Note: the PDK is modified. The flow below ran on IHP SG13G2 with a modified .lib file, in which the cells' delays, pin capacitances and power were randomly rescaled. The results are therefore not those of the original IHP SG13G2. The other PDK files (.lef, .gds, wire RC) are unchanged.

**src/rtl/seq_detect_pkg.sv**
```systemverilog
// Shared types and limits for the serial pattern detector.
// Holds the FSM state enum and parameter range bounds.
package seq_detect_pkg;

  typedef enum logic [1:0] {
    IDLE = 2'b00,
    FILL = 2'b01,
    HUNT = 2'b10
  } seq_state_t;

  localparam int PAT_LEN_MIN = 2;
  localparam int PAT_LEN_MAX = 16;
  localparam int CNT_W_MIN   = 1;
  localparam int CNT_W_MAX   = 32;

endpackage

```
**src/rtl/seq_detect_sat_counter.sv**
```systemverilog
// Saturating up-counter with synchronous clear (clear wins).
// Ports: CLK, RST (async high), inc, clr -> q [W].
module sat_counter #(
  parameter int W = 8
) (
  input  logic         CLK,
  input  logic         RST,
  input  logic         inc,
  input  logic         clr,
  output logic [W-1:0] q
);

  logic [W-1:0] q_q;
  logic [W-1:0] q_d;

  always_comb begin
    q_d = q_q;
    if (clr) begin
      q_d = '0;
    end else if (inc && (q_q != {W{1'b1}})) begin
      q_d = q_q + W'(1);
    end
  end

  always_ff @(posedge CLK or posedge RST) begin
    if (RST) q_q <= '0;
    else     q_q <= q_d;
  end

  assign q = q_q;

endmodule

```
**src/rtl/seq_detect.sv**
```systemverilog
// Serial bit-pattern detector, runtime pattern, overlap mode.
// Ports: CLK, RST, en, din, pat_load, pat_in, overlap, cnt_clr
//        -> match (pulse), match_cnt (saturating), busy.
module seq_detect
  import seq_detect_pkg::*;
#(
  parameter int PAT_LEN = 4,
  parameter int CNT_W   = 8
) (
  input  logic               CLK,
  input  logic               RST,
  input  logic               en,
  input  logic               din,
  input  logic               pat_load,
  input  logic [PAT_LEN-1:0] pat_in,
  input  logic               overlap,
  input  logic               cnt_clr,
  output logic               match,
  output logic [CNT_W-1:0]   match_cnt,
  output logic               busy
);

  localparam int FW = $clog2(PAT_LEN + 1);
  localparam logic [FW-1:0] LAST = FW'(PAT_LEN - 1);

  if (PAT_LEN < PAT_LEN_MIN || PAT_LEN > PAT_LEN_MAX) begin : g_bad_len
    $error("seq_detect: PAT_LEN out of range");
  end
  if (CNT_W < CNT_W_MIN || CNT_W > CNT_W_MAX) begin : g_bad_cnt
    $error("seq_detect: CNT_W out of range");
  end

  seq_state_t         state_q, state_d;
  logic [PAT_LEN-1:0] pat_q, pat_d;
  logic [PAT_LEN-1:0] hist_q, hist_d;
  logic [FW-1:0]      fill_q, fill_d;
  logic               match_q, match_d;
  logic [PAT_LEN-1:0] hist_sh;
  logic               hit;

  assign hist_sh = {hist_q[PAT_LEN-2:0], din};
  assign hit     = (hist_sh == pat_q);

  always_comb begin
    state_d = state_q;
    pat_d   = pat_q;
    hist_d  = hist_q;
    fill_d  = fill_q;
    match_d = 1'b0;
    if (pat_load) begin
      pat_d   = pat_in;
      hist_d  = '0;
      fill_d  = '0;
      state_d = FILL;
    end else begin
      unique case (state_q)
        IDLE: ;
        FILL: begin
          if (en) begin
            hist_d = hist_sh;
            fill_d = fill_q + FW'(1);
            if (fill_q == LAST) begin
              state_d = HUNT;
              match_d = hit;
            end
          end
        end
        HUNT: begin
          if (en) begin
            hist_d  = hist_sh;
            match_d = hit;
          end
        end
        default: state_d = IDLE;
      endcase
      // Non-overlap: a full fresh pattern is needed after any hit.
      if (match_d && !overlap) begin
        fill_d  = '0;
        state_d = FILL;
      end
    end
  end

  always_ff @(posedge CLK or posedge RST) begin
    if (RST) begin
      state_q <= IDLE;
      pat_q   <= '0;
      hist_q  <= '0;
      fill_q  <= '0;
      match_q <= 1'b0;
    end else begin
      state_q <= state_d;
      pat_q   <= pat_d;
      hist_q  <= hist_d;
      fill_q  <= fill_d;
      match_q <= match_d;
    end
  end

  sat_counter #(
    .W(CNT_W)
  ) u_cnt (
    .CLK(CLK),
    .RST(RST),
    .inc(match_d),
    .clr(cnt_clr),
    .q  (match_cnt)
  );

  assign match = match_q;
  assign busy  = (state_q != IDLE);

endmodule

```
**config.mk**
```make
export PLATFORM = ihp-sg13g2
export DESIGN_NAME = seq_detect
export DESIGN_NICKNAME = d
export VERILOG_FILES = /design/src/rtl/seq_detect_pkg.sv /design/src/rtl/seq_detect_sat_counter.sv /design/src/rtl/seq_detect.sv
export SDC_FILE = /design/constraint.sdc
export NUM_CORES = 1
export LEC_CHECK = 0
export ABC_AREA = 1
export BUFFER_PORTS_ARGS = -buffer_cell sg13g2_buf_4
export CAP_MARGIN = 20
export CORE_ASPECT_RATIO = 0.9
export CORE_MARGIN = 24
export CORE_UTILIZATION = 45
export DETAILED_ROUTE_END_ITERATION = 8
export LIB_FILES = /design/modified/sg13g2_stdcell_typ_1p20V_25C.lib
export PLACE_DENSITY_LB_ADDON = 0.1
export SYNTH_ARGS = -nofsm -noshare
export SYNTH_HDL_FRONTEND = slang
export SYNTH_SLANG_ARGS = --single-unit
```
**constraint.sdc**
```tcl
create_clock -name CLK -period 3 [get_ports CLK]
set_clock_uncertainty 0.15 [all_clocks]
set_input_delay 0.6 -clock CLK [delete_from_list [all_inputs] [get_ports CLK]]
set_output_delay 0.6 -clock CLK [all_outputs]
set_load 0.02 [all_outputs]
```
**ihp-sg13g2_excerpts/config.mk**
```make
# From ihp-sg13g2/config.mk (excerpt)
# The design's config.mk overrides what is set with ?=.
export DONT_USE_CELLS += \
sg13g2_lgcp_1 \
sg13g2_sighold \
sg13g2_slgcp_1 \
sg13g2_dfrbp_2
export IO_PLACER_V ?= Metal2
export IO_PLACER_H ?= Metal3
export MIN_ROUTING_LAYER    ?= Metal2
export MAX_ROUTING_LAYER    ?= Metal5
```
**ihp-sg13g2_excerpts/tech.lef**
```lef
# From ihp-sg13g2/lef/sg13g2_tech.lef (excerpt)
LAYER Metal2
  TYPE ROUTING ;
  DIRECTION VERTICAL ;
  PITCH 0.48 ;
  WIDTH 0.20 ;
END Metal2
LAYER Metal3
  TYPE ROUTING ;
  DIRECTION HORIZONTAL ;
  PITCH 0.42 ;
  WIDTH 0.20 ;
END Metal3
LAYER Metal4
  TYPE ROUTING ;
  DIRECTION VERTICAL ;
  PITCH 0.48 ;
  WIDTH 0.20 ;
END Metal4
LAYER Metal5
  TYPE ROUTING ;
  DIRECTION HORIZONTAL ;
  PITCH 0.42 ;
  WIDTH 0.20 ;
END Metal5
# From ihp-sg13g2/lef/sg13g2_stdcell.lef (excerpt)
SITE CoreSite
  CLASS CORE ;
  SIZE 0.48 BY 3.78 ;
END CoreSite
```
**ihp-sg13g2_excerpts/setRC.tcl**
```tcl
# From ihp-sg13g2/setRC.tcl (excerpt)
# Resistance in kohm and capacitance in pF, per um of wire. Final timing uses extracted values instead.
set_layer_rc -layer Metal2 -resistance 2.53519E-03 -capacitance 1.69121E-04
set_layer_rc -layer Metal3 -resistance 1.54329E-03 -capacitance 1.82832E-04
set_layer_rc -layer Metal4 -resistance 6.31424E-04 -capacitance 1.66454E-04
set_layer_rc -layer Metal5 -resistance 6.84051E-04 -capacitance 8.57431E-05
set_wire_rc -signal -resistance 2.07259E-03 -capacitance 1.73072E-04
set_wire_rc -clock -resistance 2.48603E-03 -capacitance 1.44812E-04
```
**ihp-sg13g2_excerpts/modified/cells.lib**
```liberty
/* modified .lib (not the original values) */
/* An excerpt, not the whole library; the values are the modified ones that the flow read. Cells:
   for some kinds of gate, the type with the most total area after synthesis (run 1). Some cells of
   the worst setup path after synthesis (run 1) are included. Delay tables are given for some arcs
   of that path, cut to the rows and columns near its slews and loads. The other tables are samples,
   cut to their first index points. Other cells, attributes and tables are omitted. */
/* /design/modified/sg13g2_stdcell_typ_1p20V_25C.lib (modified) */
library (sg13g2_stdcell_typ_1p20V_25C) {
  delay_model : table_lookup;
  capacitive_load_unit (1,pf);
  leakage_power_unit : "1pW";
  time_unit : "1ns";
  voltage_unit : "1V";
  input_threshold_pct_fall : 50;
  input_threshold_pct_rise : 50;
  nom_voltage : 1.2;
  output_threshold_pct_fall : 50;
  output_threshold_pct_rise : 50;
  slew_lower_threshold_pct_fall : 20;
  slew_lower_threshold_pct_rise : 20;
  slew_upper_threshold_pct_fall : 80;
  slew_upper_threshold_pct_rise : 80;
  power_lut_template (POWER_7x7ds1) {
    variable_1 : input_transition_time;
    variable_2 : total_output_net_capacitance;
  }
  lu_table_template (TIMING_DELAY_7x7ds1) {
    variable_1 : input_net_transition;
    variable_2 : total_output_net_capacitance;
  }
  power_lut_template (passive_POWER_7x1ds1) {
    variable_1 : input_transition_time;
  }
  cell (sg13g2_a21o_1) {
    area : 12.7008;
    cell_leakage_power : 189.955;
    pin (X) {
      direction : "output";
      function : "((A1*A2)+B1)";
      timing () {
        related_pin : "A1";
        timing_sense : positive_unate;
        timing_type : combinational;
        cell_rise (TIMING_DELAY_7x7ds1) {
          index_1 ("0.0186, 0.0966, 0.174");
          index_2 ("0.001, 0.0234");
          values ( \
            "0.116307, 0.218102", \
            "0.167966, 0.269941", \
            "0.204576, 0.308169" \
          );
        }
      }
    }
    pin (A1) {
      direction : "input";
      capacitance : 0.00195666;
    }
    pin (A2) {
      direction : "input";
      capacitance : 0.00202128;
    }
    pin (B1) {
      direction : "input";
      capacitance : 0.00189477;
    }
  }
  cell (sg13g2_buf_1) {
    area : 7.2576;
    cell_leakage_power : 90.4599;
    pin (X) {
      direction : "output";
      function : "A";
      timing () {
        related_pin : "A";
        timing_sense : positive_unate;
        timing_type : combinational;
        cell_rise (TIMING_DELAY_7x7ds1) {
          index_1 ("0.0186, 0.0966, 0.174");
          index_2 ("0.001, 0.0234, 0.039");
          values ( \
            "0.0487069, 0.113009, 0.155713", \
            "0.0813148, 0.146243, 0.189017", \
            "0.101712, 0.167363, 0.210056" \
          );
        }
      }
    }
    pin (A) {
      direction : "input";
      capacitance : 0.00215022;
    }
  }
  cell (sg13g2_dfrbpq_1) {
    area : 48.9888;
    cell_leakage_power : 336.941;
    pin (Q) {
      direction : "output";
      function : "IQ";
      timing () {
        related_pin : "CLK";
        timing_sense : non_unate;
        timing_type : rising_edge;
        cell_rise (TIMING_DELAY_7x7ds1) {
          index_1 ("0.0186, 0.0966");
          index_2 ("0.001, 0.0234");
          values ( \
            "0.164128, 0.232634", \
            "0.203577, 0.272687" \
          );
        }
      }
    }
    pin (CLK) {
      direction : "input";
      capacitance : 0.00265889;
      internal_power () {
        rise_power (passive_POWER_7x1ds1) {
          index_1 ("0.0186, 0.0966");
          values ( \
            "0.0122619, 0.0118332" \
          );
        }
      }
    }
    pin (D) {
      direction : "input";
      capacitance : 0.00136284;
    }
    pin (RESET_B) {
      direction : "input";
      capacitance : 0.00488319;
    }
    ff (IQ,IQN) {
      clear : "RESET_B'";
      clocked_on : "CLK";
      next_state : "D";
    }
  }
  cell (sg13g2_inv_1) {
    area : 5.4432;
    cell_leakage_power : 52.2927;
    pin (Y) {
      direction : "output";
      function : "!(A)";
      internal_power () {
        related_pin : "A";
        rise_power (POWER_7x7ds1) {
          index_1 ("0.0186, 0.0966, 0.174");
          index_2 ("0.001, 0.0234");
          values ( \
            "0.00106286, 0.00136677", \
            "0.00106254, 0.0011976", \
            "0.00119098, 0.0011586" \
          );
        }
      }
    }
    pin (A) {
      direction : "input";
      capacitance : 0.00203589;
    }
  }
  cell (sg13g2_inv_2) {
    area : 7.2576;
    pin (Y) {
      direction : "output";
      function : "!(A)";
      timing () {
        related_pin : "A";
        timing_sense : negative_unate;
        timing_type : combinational;
        cell_rise (TIMING_DELAY_7x7ds1) {
          index_1 ("0.0186, 0.0966");
          index_2 ("0.001, 0.0468");
          values ( \
            "0.0218158, 0.102849", \
            "0.0410695, 0.154594" \
          );
        }
      }
    }
    pin (A) {
      direction : "input";
      capacitance : 0.00402916;
    }
  }
  cell (sg13g2_nand2_1) {
    area : 7.2576;
    cell_leakage_power : 55.247;
    pin (Y) {
      direction : "output";
      function : "!(A*B)";
      timing () {
        related_pin : "A";
        timing_sense : negative_unate;
        timing_type : combinational;
        cell_rise (TIMING_DELAY_7x7ds1) {
          index_1 ("0.0186, 0.0966, 0.174");
          index_2 ("0.001, 0.0234");
          values ( \
            "0.0215821, 0.0825173", \
            "0.0415203, 0.123037", \
            "0.0514703, 0.155143" \
          );
        }
      }
      internal_power () {
        related_pin : "B";
        rise_power (POWER_7x7ds1) {
          index_1 ("0.0186, 0.0966");
          index_2 ("0.001, 0.0234");
          values ( \
            "0.00174552, 0.00187754", \
            "0.00160901, 0.00175573" \
          );
        }
      }
    }
    pin (A) {
      direction : "input";
      capacitance : 0.00271277;
    }
    pin (B) {
      direction : "input";
      capacitance : 0.00279943;
    }
  }
  cell (sg13g2_nand2_2) {
    area : 10.8864;
    pin (Y) {
      direction : "output";
      function : "!(A*B)";
      timing () {
        related_pin : "A";
        timing_sense : negative_unate;
        timing_type : combinational;
        cell_rise (TIMING_DELAY_7x7ds1) {
          index_1 ("0.0186, 0.0966, 0.174");
          index_2 ("0.001, 0.0468");
          values ( \
            "0.0194226, 0.0823584", \
            "0.0370233, 0.122884", \
            "0.0455276, 0.154815" \
          );
        }
      }
      timing () {
        related_pin : "B";
        timing_sense : negative_unate;
        timing_type : combinational;
        cell_fall (TIMING_DELAY_7x7ds1) {
          index_1 ("0.0186, 0.0966, 0.174");
          index_2 ("0.001, 0.0468");
          values ( \
            "0.0318628, 0.126526", \
            "0.0544877, 0.161645", \
            "0.06719, 0.191618" \
          );
        }
      }
    }
    pin (A) {
      direction : "input";
      capacitance : 0.00525612;
    }
    pin (B) {
      direction : "input";
      capacitance : 0.00537034;
    }
  }
  cell (sg13g2_nand2b_1) {
    area : 9.072;
    pin (Y) {
      direction : "output";
      function : "!(!A_N*B)";
      timing () {
        related_pin : "A_N";
        timing_sense : positive_unate;
        timing_type : combinational;
        cell_fall (TIMING_DELAY_7x7ds1) {
          index_1 ("0.0186, 0.0966");
          index_2 ("0.001, 0.0234, 0.039");
          values ( \
            "0.0595178, 0.150752, 0.211627", \
            "0.0901152, 0.181913, 0.242934" \
          );
        }
      }
    }
    pin (A_N) {
      direction : "input";
      capacitance : 0.00210765;
    }
    pin (B) {
      direction : "input";
      capacitance : 0.00284385;
    }
  }
  cell (sg13g2_nand3_1) {
    area : 9.072;
    pin (Y) {
      direction : "output";
      function : "!(A*B*C)";
      timing () {
        related_pin : "A";
        timing_sense : negative_unate;
        timing_type : combinational;
        cell_fall (TIMING_DELAY_7x7ds1) {
          index_1 ("0.0186, 0.0966, 0.174");
          index_2 ("0.001, 0.0234, 0.039");
          values ( \
            "0.0417331, 0.171231, 0.259641", \
            "0.0659496, 0.206227, 0.29514", \
            "0.0813515, 0.239713, 0.330385" \
          );
        }
      }
    }
    pin (A) {
      direction : "input";
      capacitance : 0.00270698;
    }
    pin (B) {
      direction : "input";
      capacitance : 0.00282892;
    }
    pin (C) {
      direction : "input";
      capacitance : 0.00280042;
    }
  }
  cell (sg13g2_nor2_2) {
    area : 10.8864;
    cell_leakage_power : 140.982;
    pin (Y) {
      direction : "output";
      function : "!(A+B)";
      timing () {
        related_pin : "B";
        timing_sense : negative_unate;
        timing_type : combinational;
        cell_rise (TIMING_DELAY_7x7ds1) {
          index_1 ("0.0186, 0.0966, 0.174");
          index_2 ("0.001, 0.0234");
          values ( \
            "0.0434853, 0.139044", \
            "0.0722189, 0.186539", \
            "0.0870044, 0.226258" \
          );
        }
      }
    }
    pin (A) {
      direction : "input";
      capacitance : 0.00557119;
    }
    pin (B) {
      direction : "input";
      capacitance : 0.00538015;
    }
  }
  cell (sg13g2_o21ai_1) {
    area : 9.072;
    cell_leakage_power : 92.4472;
    pin (Y) {
      direction : "output";
      function : "!((A1+A2)*B1)";
      timing () {
        related_pin : "A1";
        timing_sense : negative_unate;
        timing_type : combinational;
        cell_rise (TIMING_DELAY_7x7ds1) {
          index_1 ("0.0186, 0.0966");
          index_2 ("0.001, 0.0234");
          values ( \
            "0.0634994, 0.212446", \
            "0.0905809, 0.24323" \
          );
        }
      }
    }
    pin (A1) {
      direction : "input";
      capacitance : 0.00266352;
    }
    pin (A2) {
      direction : "input";
      capacitance : 0.00263907;
    }
    pin (B1) {
      direction : "input";
      capacitance : 0.00253561;
    }
  }
  cell (sg13g2_xor2_1) {
    area : 14.5152;
    cell_leakage_power : 138.613;
    pin (X) {
      direction : "output";
      function : "(A^B)";
      timing () {
        related_pin : "A";
        timing_sense : non_unate;
        timing_type : combinational;
        cell_rise (TIMING_DELAY_7x7ds1) {
          index_1 ("0.0186, 0.0966");
          index_2 ("0.001, 0.0234, 0.039");
          values ( \
            "0.0833912, 0.270747, 0.399067", \
            "0.124022, 0.317749, 0.446486" \
          );
        }
      }
    }
    pin (A) {
      direction : "input";
      capacitance : 0.00465367;
    }
    pin (B) {
      direction : "input";
      capacitance : 0.00415984;
    }
  }
}
```
Results with the modified .lib:
======== Use of the excerpt's cells after synthesis (run 1) ========
instances and area
  cell                          count  total area (um^2)
  dfrbpq_1                      21     1028.8
  nand2_1                       41     297.6
  nand3_1                       25     226.8
  nand2_2                       13     141.5
  inv_1                         21     114.3
  o21ai_1                       10     90.7
  nand2b_1                      7      63.5
  inv_2                         8      58.1
  xor2_1                        2      29.0
  nor2_2                        2      21.8
  buf_1                         2      14.5
  a21o_1                        1      12.7
  types not in the excerpt (5)  10     125.2
  total                         163    2224.5

======== Cell delays on the worst setup path before layout (run 1) ========
No wires, ideal clock.
start of the path
  kind .................................... input port to flip-flop
  arrival at the input port ............... 0.6000 ns
arc by arc
  cell      timing arc  edges         input slew (ns)  fanout  load capacitance (pF)  cell delay (ns)
  nand2b_1  A_N -> Y    fall -> fall  0.0000           1       0.0027                 0.0590
  nand2_1   A -> Y      fall -> rise  0.0313           1       0.0028                 0.0299
  nand2_1   A -> Y      rise -> fall  0.0254           1       0.0052                 0.0477
  nor2_2    B -> Y      fall -> rise  0.0409           2       0.0055                 0.0719
  nand3_1   A -> Y      rise -> fall  0.0625           2       0.0067                 0.0898
  inv_2     A -> Y      fall -> rise  0.0810           2       0.0070                 0.0511
  nand2_2   B -> Y      rise -> fall  0.0406           9       0.0278                 0.0958
  nand2_2   A -> Y      fall -> rise  0.0922           5       0.0268                 0.0837
  nand2b_2  B -> Y      rise -> fall  0.0712           1       0.0052                 0.0496
  nand2_2   A -> Y      fall -> rise  0.0362           1       0.0014                 0.0239
at the end point
  arrival time ............................ 1.2024 ns
  required time ........................... 2.7262 ns
  slack ................................... 1.5238 ns

Results with the modified .lib:
==> results of run 1 <==
==> layout make-up <==
type                       instances  area, µm²
clock buffer                       8       99.8
inverter                          31        194
timing repair buffer              28        348
multi-input combinational        109        987
sequential                        21       1030
fill                             263       1810
==> cell usage after synthesis <==
master    number
a21o_1         1
buf_1          2
dfrbpq_1      21
inv_1         21
inv_2          8
inv_4          2
nand2_1       41
nand2_2       13
nand2b_1       7
nand2b_2       5
nand3_1       25
nand3b_1       1
nand4_1        1
nor2_1         1
nor2_2         2
o21ai_1       10
xor2_1         2
==> worst max-delay path by stage <==
stage / start / end / slack (ps) / cells past startpoint
floorplan: din / u_cnt.q[5]$_DFFE_PP0P_ / 1520 / 10
global placement: din / u_cnt.q[2]$_DFFE_PP0P_ / 1300 / 12
detailed placement: din / u_cnt.q[2]$_DFFE_PP0P_ / 1270 / 12
CTS: din / u_cnt.q[4]$_DFFE_PP0P_ / 1470 / 12
global route: din / u_cnt.q[4]$_DFFE_PP0P_ / 1320 / 12
finish: din / u_cnt.q[4]$_DFFE_PP0P_ / 1480 / 12
==> cells by family (layout without fill, tap and decap cells) <==
kind of cell	count (synthesis)	after routing	share of synthesized area
flip-flops	21	21	0.462
AO/OA/AOI/OAI	11	11	0.0465
AND/OR/NAND/NOR	96	96	0.384
XOR/XNOR	2	2	0.0131
buffers and inverters	33	67	0.0938
==> registers in the layout, summed over array words and instances (netlist names) <==
register	count
u_cnt.q	8
state_q	2
pat_q	4
match	1
fill_q	3
hist_q	3
==> through the flow <==
step	instances	setup WS, ps	total power (W)	cell area (µm²)	hold slack (ps)
after floorplan	163	1520	0.000479	2220	131
after global placement	189	1300	0.000495	2560	151
after detailed placement	189	1270	0.000498	2560	157
after CTS	197	1470	0.000633	2660	169
after global routing	197	1320	0.000652	2660	203
final	197	1480	0.000627	2660	167
==> power by group through the flow <==
stage / combinational (W) / clock, W / sequential, W
after global routing: 0.0000563 / 0.000153 / 0.000444
after detailed placement: 0.0000497 / 0 / 0.000448
final: 0.0000492 / 0.000136 / 0.000443
after floorplan: 0.0000327 / 0 / 0.000446
after CTS: 0.0000496 / 0.000141 / 0.000443
after global placement: 0.0000481 / 0 / 0.000447
==> worst reg2reg max path, stage by stage, from the launching register on <==
cell and delay [ps]:
dfrbpq_1 250, nand2_2 80, inv_2 40, nand2_2 50, inv_2 40, nand3_1 90, inv_2 70, nand4_1 110
nand2_2 50, buf_1 150, nand2_2 150, nand2b_2 50, nand2_2 40
==> per-layer routing <==
layer	vias to the layer above	GRT usage
Metal4	0	0
Metal5	-	0
Metal1	585	-
Metal3	5	0.0669
Metal2	415	0.0932
==> flow_metrics.tcl, run 1 <==
set metrics [dict create \
    status "completed" \
    grt_max_degree 9 \
    reg2regPathDepth 12 \
    worstHoldPathType "reg -> reg" \
    core-area_um2 4470 \
    drive_above_1_share 0.294 \
    ff2ff_setup_slack_ps 1560 \
    final_core_util 0.595 \
    placementRows 16 \
    num_tap_cells 0 \
    ys_ff_latch 21 \
    dieHeight_um 115 \
    power_switching_share 0.155 \
    ys_warn_count 1 \
    hold_viol 0 \
    maxCapViolCount 0 \
    ioPinCount 21 \
    clkSinkCount 21 \
    cp_cell_sequence "buf_4, nand2b_1, nand2_1, nand2_1, nor2_2, nand3_1, inv_2, nand2_2, buf_1, inv_2, nand3_1, nand2_1" \
    p_leak_nw 83.0 \
    drt_iter0_markers 56 \
    place.gp.congestion 0.476 \
    path_buf_inv 4 \
    layout_common_cells "41 x nand2_1, 25 x nand3_1, 25 x buf_4" \
    firstDrtPassIters 4 \
    powerDensity_nw_per_um2 236 \
    p_clk_frac 0.216 \
    h-tree-depth 2 \
    wl_metal3_um 1610 \
    grt_pass1_wl_um 5980 \
    postCtsSetupRepairBufs 0 \
    die_area_um2 14000 \
    antenna_found_initial 0 \
    rsz0062_at_grt "false" \
    crit_arrival_ps 1440 \
    synth_cell_types 17 \
    synth_area_leaders "dfrbpq_1 46%, nand2_1 13%, nand3_1 10%, nand2_2 6.4%, inv_1 5.1%" \
    ctsHoldBuffers 0 \
    ant_nets 0 \
    die_w_um 122 \
    drv_slew 0 \
    slowest_stage "buf_1" \
    holdCritStartpoint "hist_q[0]$_DFFE_PP0P_" \
    power_frac_comb 0.078 \
    post_cts_resized 0 \
    synth.top_cell.area_share 0.462 \
    ys_seq_area_frac 0.462 \
    tightest_slew_ps 204 \
    hold_end "hist_q[1]$_DFFE_PP0P_" \
    viasPerCell 5.10 \
    syn-cell-area_um2 2220 \
    drt-metal2-wl_um 1940 \
    start_kind "primary input" \
    root_buffer "buf_4" \
    drv_fanout 0 \
    endpoint_kind "flop" \
    min_period_ps 1520 \
    track_usage 0.0393 \
    p_seq_frac 0.706 \
    cp_common_cell "nand2_1" \
    relSlewSlack 0.919 \
    finalSetupTns_ps 0 \
    clk_latency_ps 190 \
    topRoutingLayerUsed "Metal4" \
    clk_path_buf_depth 2 \
    ir_drop_uv 1870 \
    synth.avg_cell_area_um2 13.6 \
    syn_nets 174 \
    hpwl_um 2890 \
    path_clk_slew_ps 40 \
    setup_violations 0 \
    wl_um 3570 \
    avgRoutedWirePerCell_um 18.1 \
    final.period_utilization 0.507 \
    p_switching_w 0.0000975 \
    r2r-end "u_cnt.q[2]$_DFFE_PP0P_" \
    numCtsBuffers 5 \
    layout.nets 207 \
    dr_wl_metal4_um 13 \
    cp.required_ps 2920 \
    crit_path_max_incr_delay_ps 130 \
    p_int_w 0.000530 \
    hold_depth 2 \
    mostFrequentLayoutCell "nand2_1" \
    area_growth_pct 19.5 \
    grt_pass1_vias 1033 \
    start_util 0.498 \
    path_delay_family "simple AND/OR/NAND/NOR gates" \
    io_buffers 20 \
    num_antenna_cells 0 \
    overflow 0 \
    timing.rr.start "u_cnt.q[1]$_DFFE_PP0P_" \
    fmax_mhz 657 \
    drc 0 \
    synthCells 163 \
    tritoncts "done" \
    vias 1005 \
    yosysTopAreaCell "dfrbpq_1" \
    path_class "in -> reg" \
    cp_max_fo 8 \
]
No activity file was read; power rests on OpenSTA's default activity.
==> run 2, diff against run 1 <==
Clock period 3 ns to 1.55 ns, I/O delays scaled along.
Results with the modified .lib:
==> flow_metrics.tcl, run 2 (synthesis gave the netlist of run 1 again) <==
set metrics [dict create \
    status "completed" \
    multiInputGateArea_um2 987 \
    hold_ws_ps 124 \
    io_buffers 20 \
    root_buffer "buf_4" \
    track_usage 0.0416 \
    ir_drop_uv 2590 \
    wl_metal3_um 1630 \
    place_ws_ps 168 \
    topRoutingLayerUsed "Metal5" \
    num_antenna_cells 0 \
    final.period_utilization 0.870 \
    ant_nets 0 \
    regArea_um2 1030 \
    ioPinCount 21 \
    numCtsBuffers 5 \
    grt_pass1_vias 1128 \
    drv_slew 0 \
    grt_max_degree 9 \
    worstHoldPathType "in -> reg" \
    largest_reg_flops 8 \
    p_leak_nw 83.5 \
    finalSetupTns_ps 0 \
    drt-metal2-wl_um 1970 \
    path_class "reg -> reg" \
    rsz0062_at_grt "false" \
    h-tree-depth 2 \
    postCtsSetupRepairBufs 0 \
    post_cts_resized 0 \
    hpwl_um 3000 \
    endpoint_kind "flop" \
    core-area_um2 4470 \
    drv_fanout 0 \
    maxCapViolCount 0 \
    die_area_um2 14000 \
    wl_um 3650 \
    num_tap_cells 0 \
    grt_pass1_wl_um 6310 \
    antenna_found_initial 0 \
    layout_common_cells "41 x nand2_1, 25 x nand3_1, 25 x buf_4" \
    nFillCells 263 \
    clk_latency_ps 180 \
    overflow 0 \
    setup_violations 0 \
    relSlewSlack 0.911 \
    start_util 0.498 \
    tritoncts "done" \
    layout.nets 206 \
    min_period_ps 1350 \
    die_w_um 122 \
    mostFrequentLayoutCell "nand2_1" \
    layout_setup_ws_ps 202 \
    fmax_mhz 742 \
    hold_viol 0 \
    cp.required_ps 1460 \
    drc 0 \
    start_kind "flop" \
    dr_wl_metal4_um 35 \
    dieHeight_um 115 \
    place.gp.congestion 0.476 \
    drt_iter0_markers 94 \
    powerDensity_nw_per_um2 458 \
    avgRoutedWirePerCell_um 18.6 \
    path_clk_slew_ps 40 \
    placementRows 16 \
    cp_max_fo 7 \
    clkSinkCount 21 \
    clk_path_buf_depth 2 \
    crit_arrival_ps 1260 \
    vias 1035 \
    firstDrtPassIters 4 \
    tightest_slew_ps 223 \
    drive_above_1_share 0.306 \
    viasPerCell 5.28 \
    area_growth_pct 19.3 \
    ctsHoldBuffers 0 \
]
## run 2: per-stage QoR
step / total power (W) / util / cells / cell area (µm²)
floorplan: 0.000927 / - / 163 / 2220
global placement: 0.000959 / 0.571 / 188 / 2550
detailed placement: 0.000963 / 0.571 / 188 / 2550
CTS: 0.00122 / 0.594 / 196 / 2650
global route: 0.00127 / 0.594 / 196 / 2650
finish: 0.00122 / 0.594 / 196 / 2650
## run 2: cell type report
cell class / count / share of cell area
Inverter: 31 / 0.0731
Sequential cell: 21 / 0.388
Clock buffer: 8 / 0.0376
Timing Repair Buffer: 27 / 0.130
Multi-Input combinational cell: 109 / 0.372
## run 2: final timing paths
| check | start | to | slack [ps] | cells after the start |
|---|---|---|---|---|
| max | u_cnt.q[1]$_DFFE_PP0P_ | u_cnt.q[1]$_DFFE_PP0P_ | 200 | 11 |
| min reg2reg | hist_q[0]$_DFFE_PP0P_ | hist_q[1]$_DFFE_PP0P_ | 170 | 2 |
| min | pat_in[0] | pat_q[0]$_DFFE_PP0P_ | 120 | 3 |
| max in group asynchronous | RST | hist_q[2]$_DFFE_PP0P_ | 680 | 3 |
| max reg2reg | u_cnt.q[1]$_DFFE_PP0P_ | u_cnt.q[1]$_DFFE_PP0P_ | 200 | 11 |
| min in group asynchronous | RST | state_q[0]$_DFFE_PP0P_ | 370 | 2 |
## run 2: per-layer routing
metal,GRT usage,vias to the layer above
Metal4,0,2
Metal2,0.100,443
Metal1,-,583
Metal5,0,-
Metal3,0.0698,7
## run 2: worst max-delay path, stage by stage, from the launching register on
cell      delay (ps)
dfrbpq_1         230
nand2_2           80
inv_2             40
nand2_2           70
inv_2             50
nand3_1           90
inv_2             60
nand4_1          110
nand2_2          100
buf_1            110
nand3_1           80
nand2_2           50
## run 2: power by group
group / internal, W / switching (W)
registers: 0.000845 / 0.0000127
logic: 0.0000411 / 0.0000544
clock network: 0.000140 / 0.000122
total: 0.00103 / 0.000189
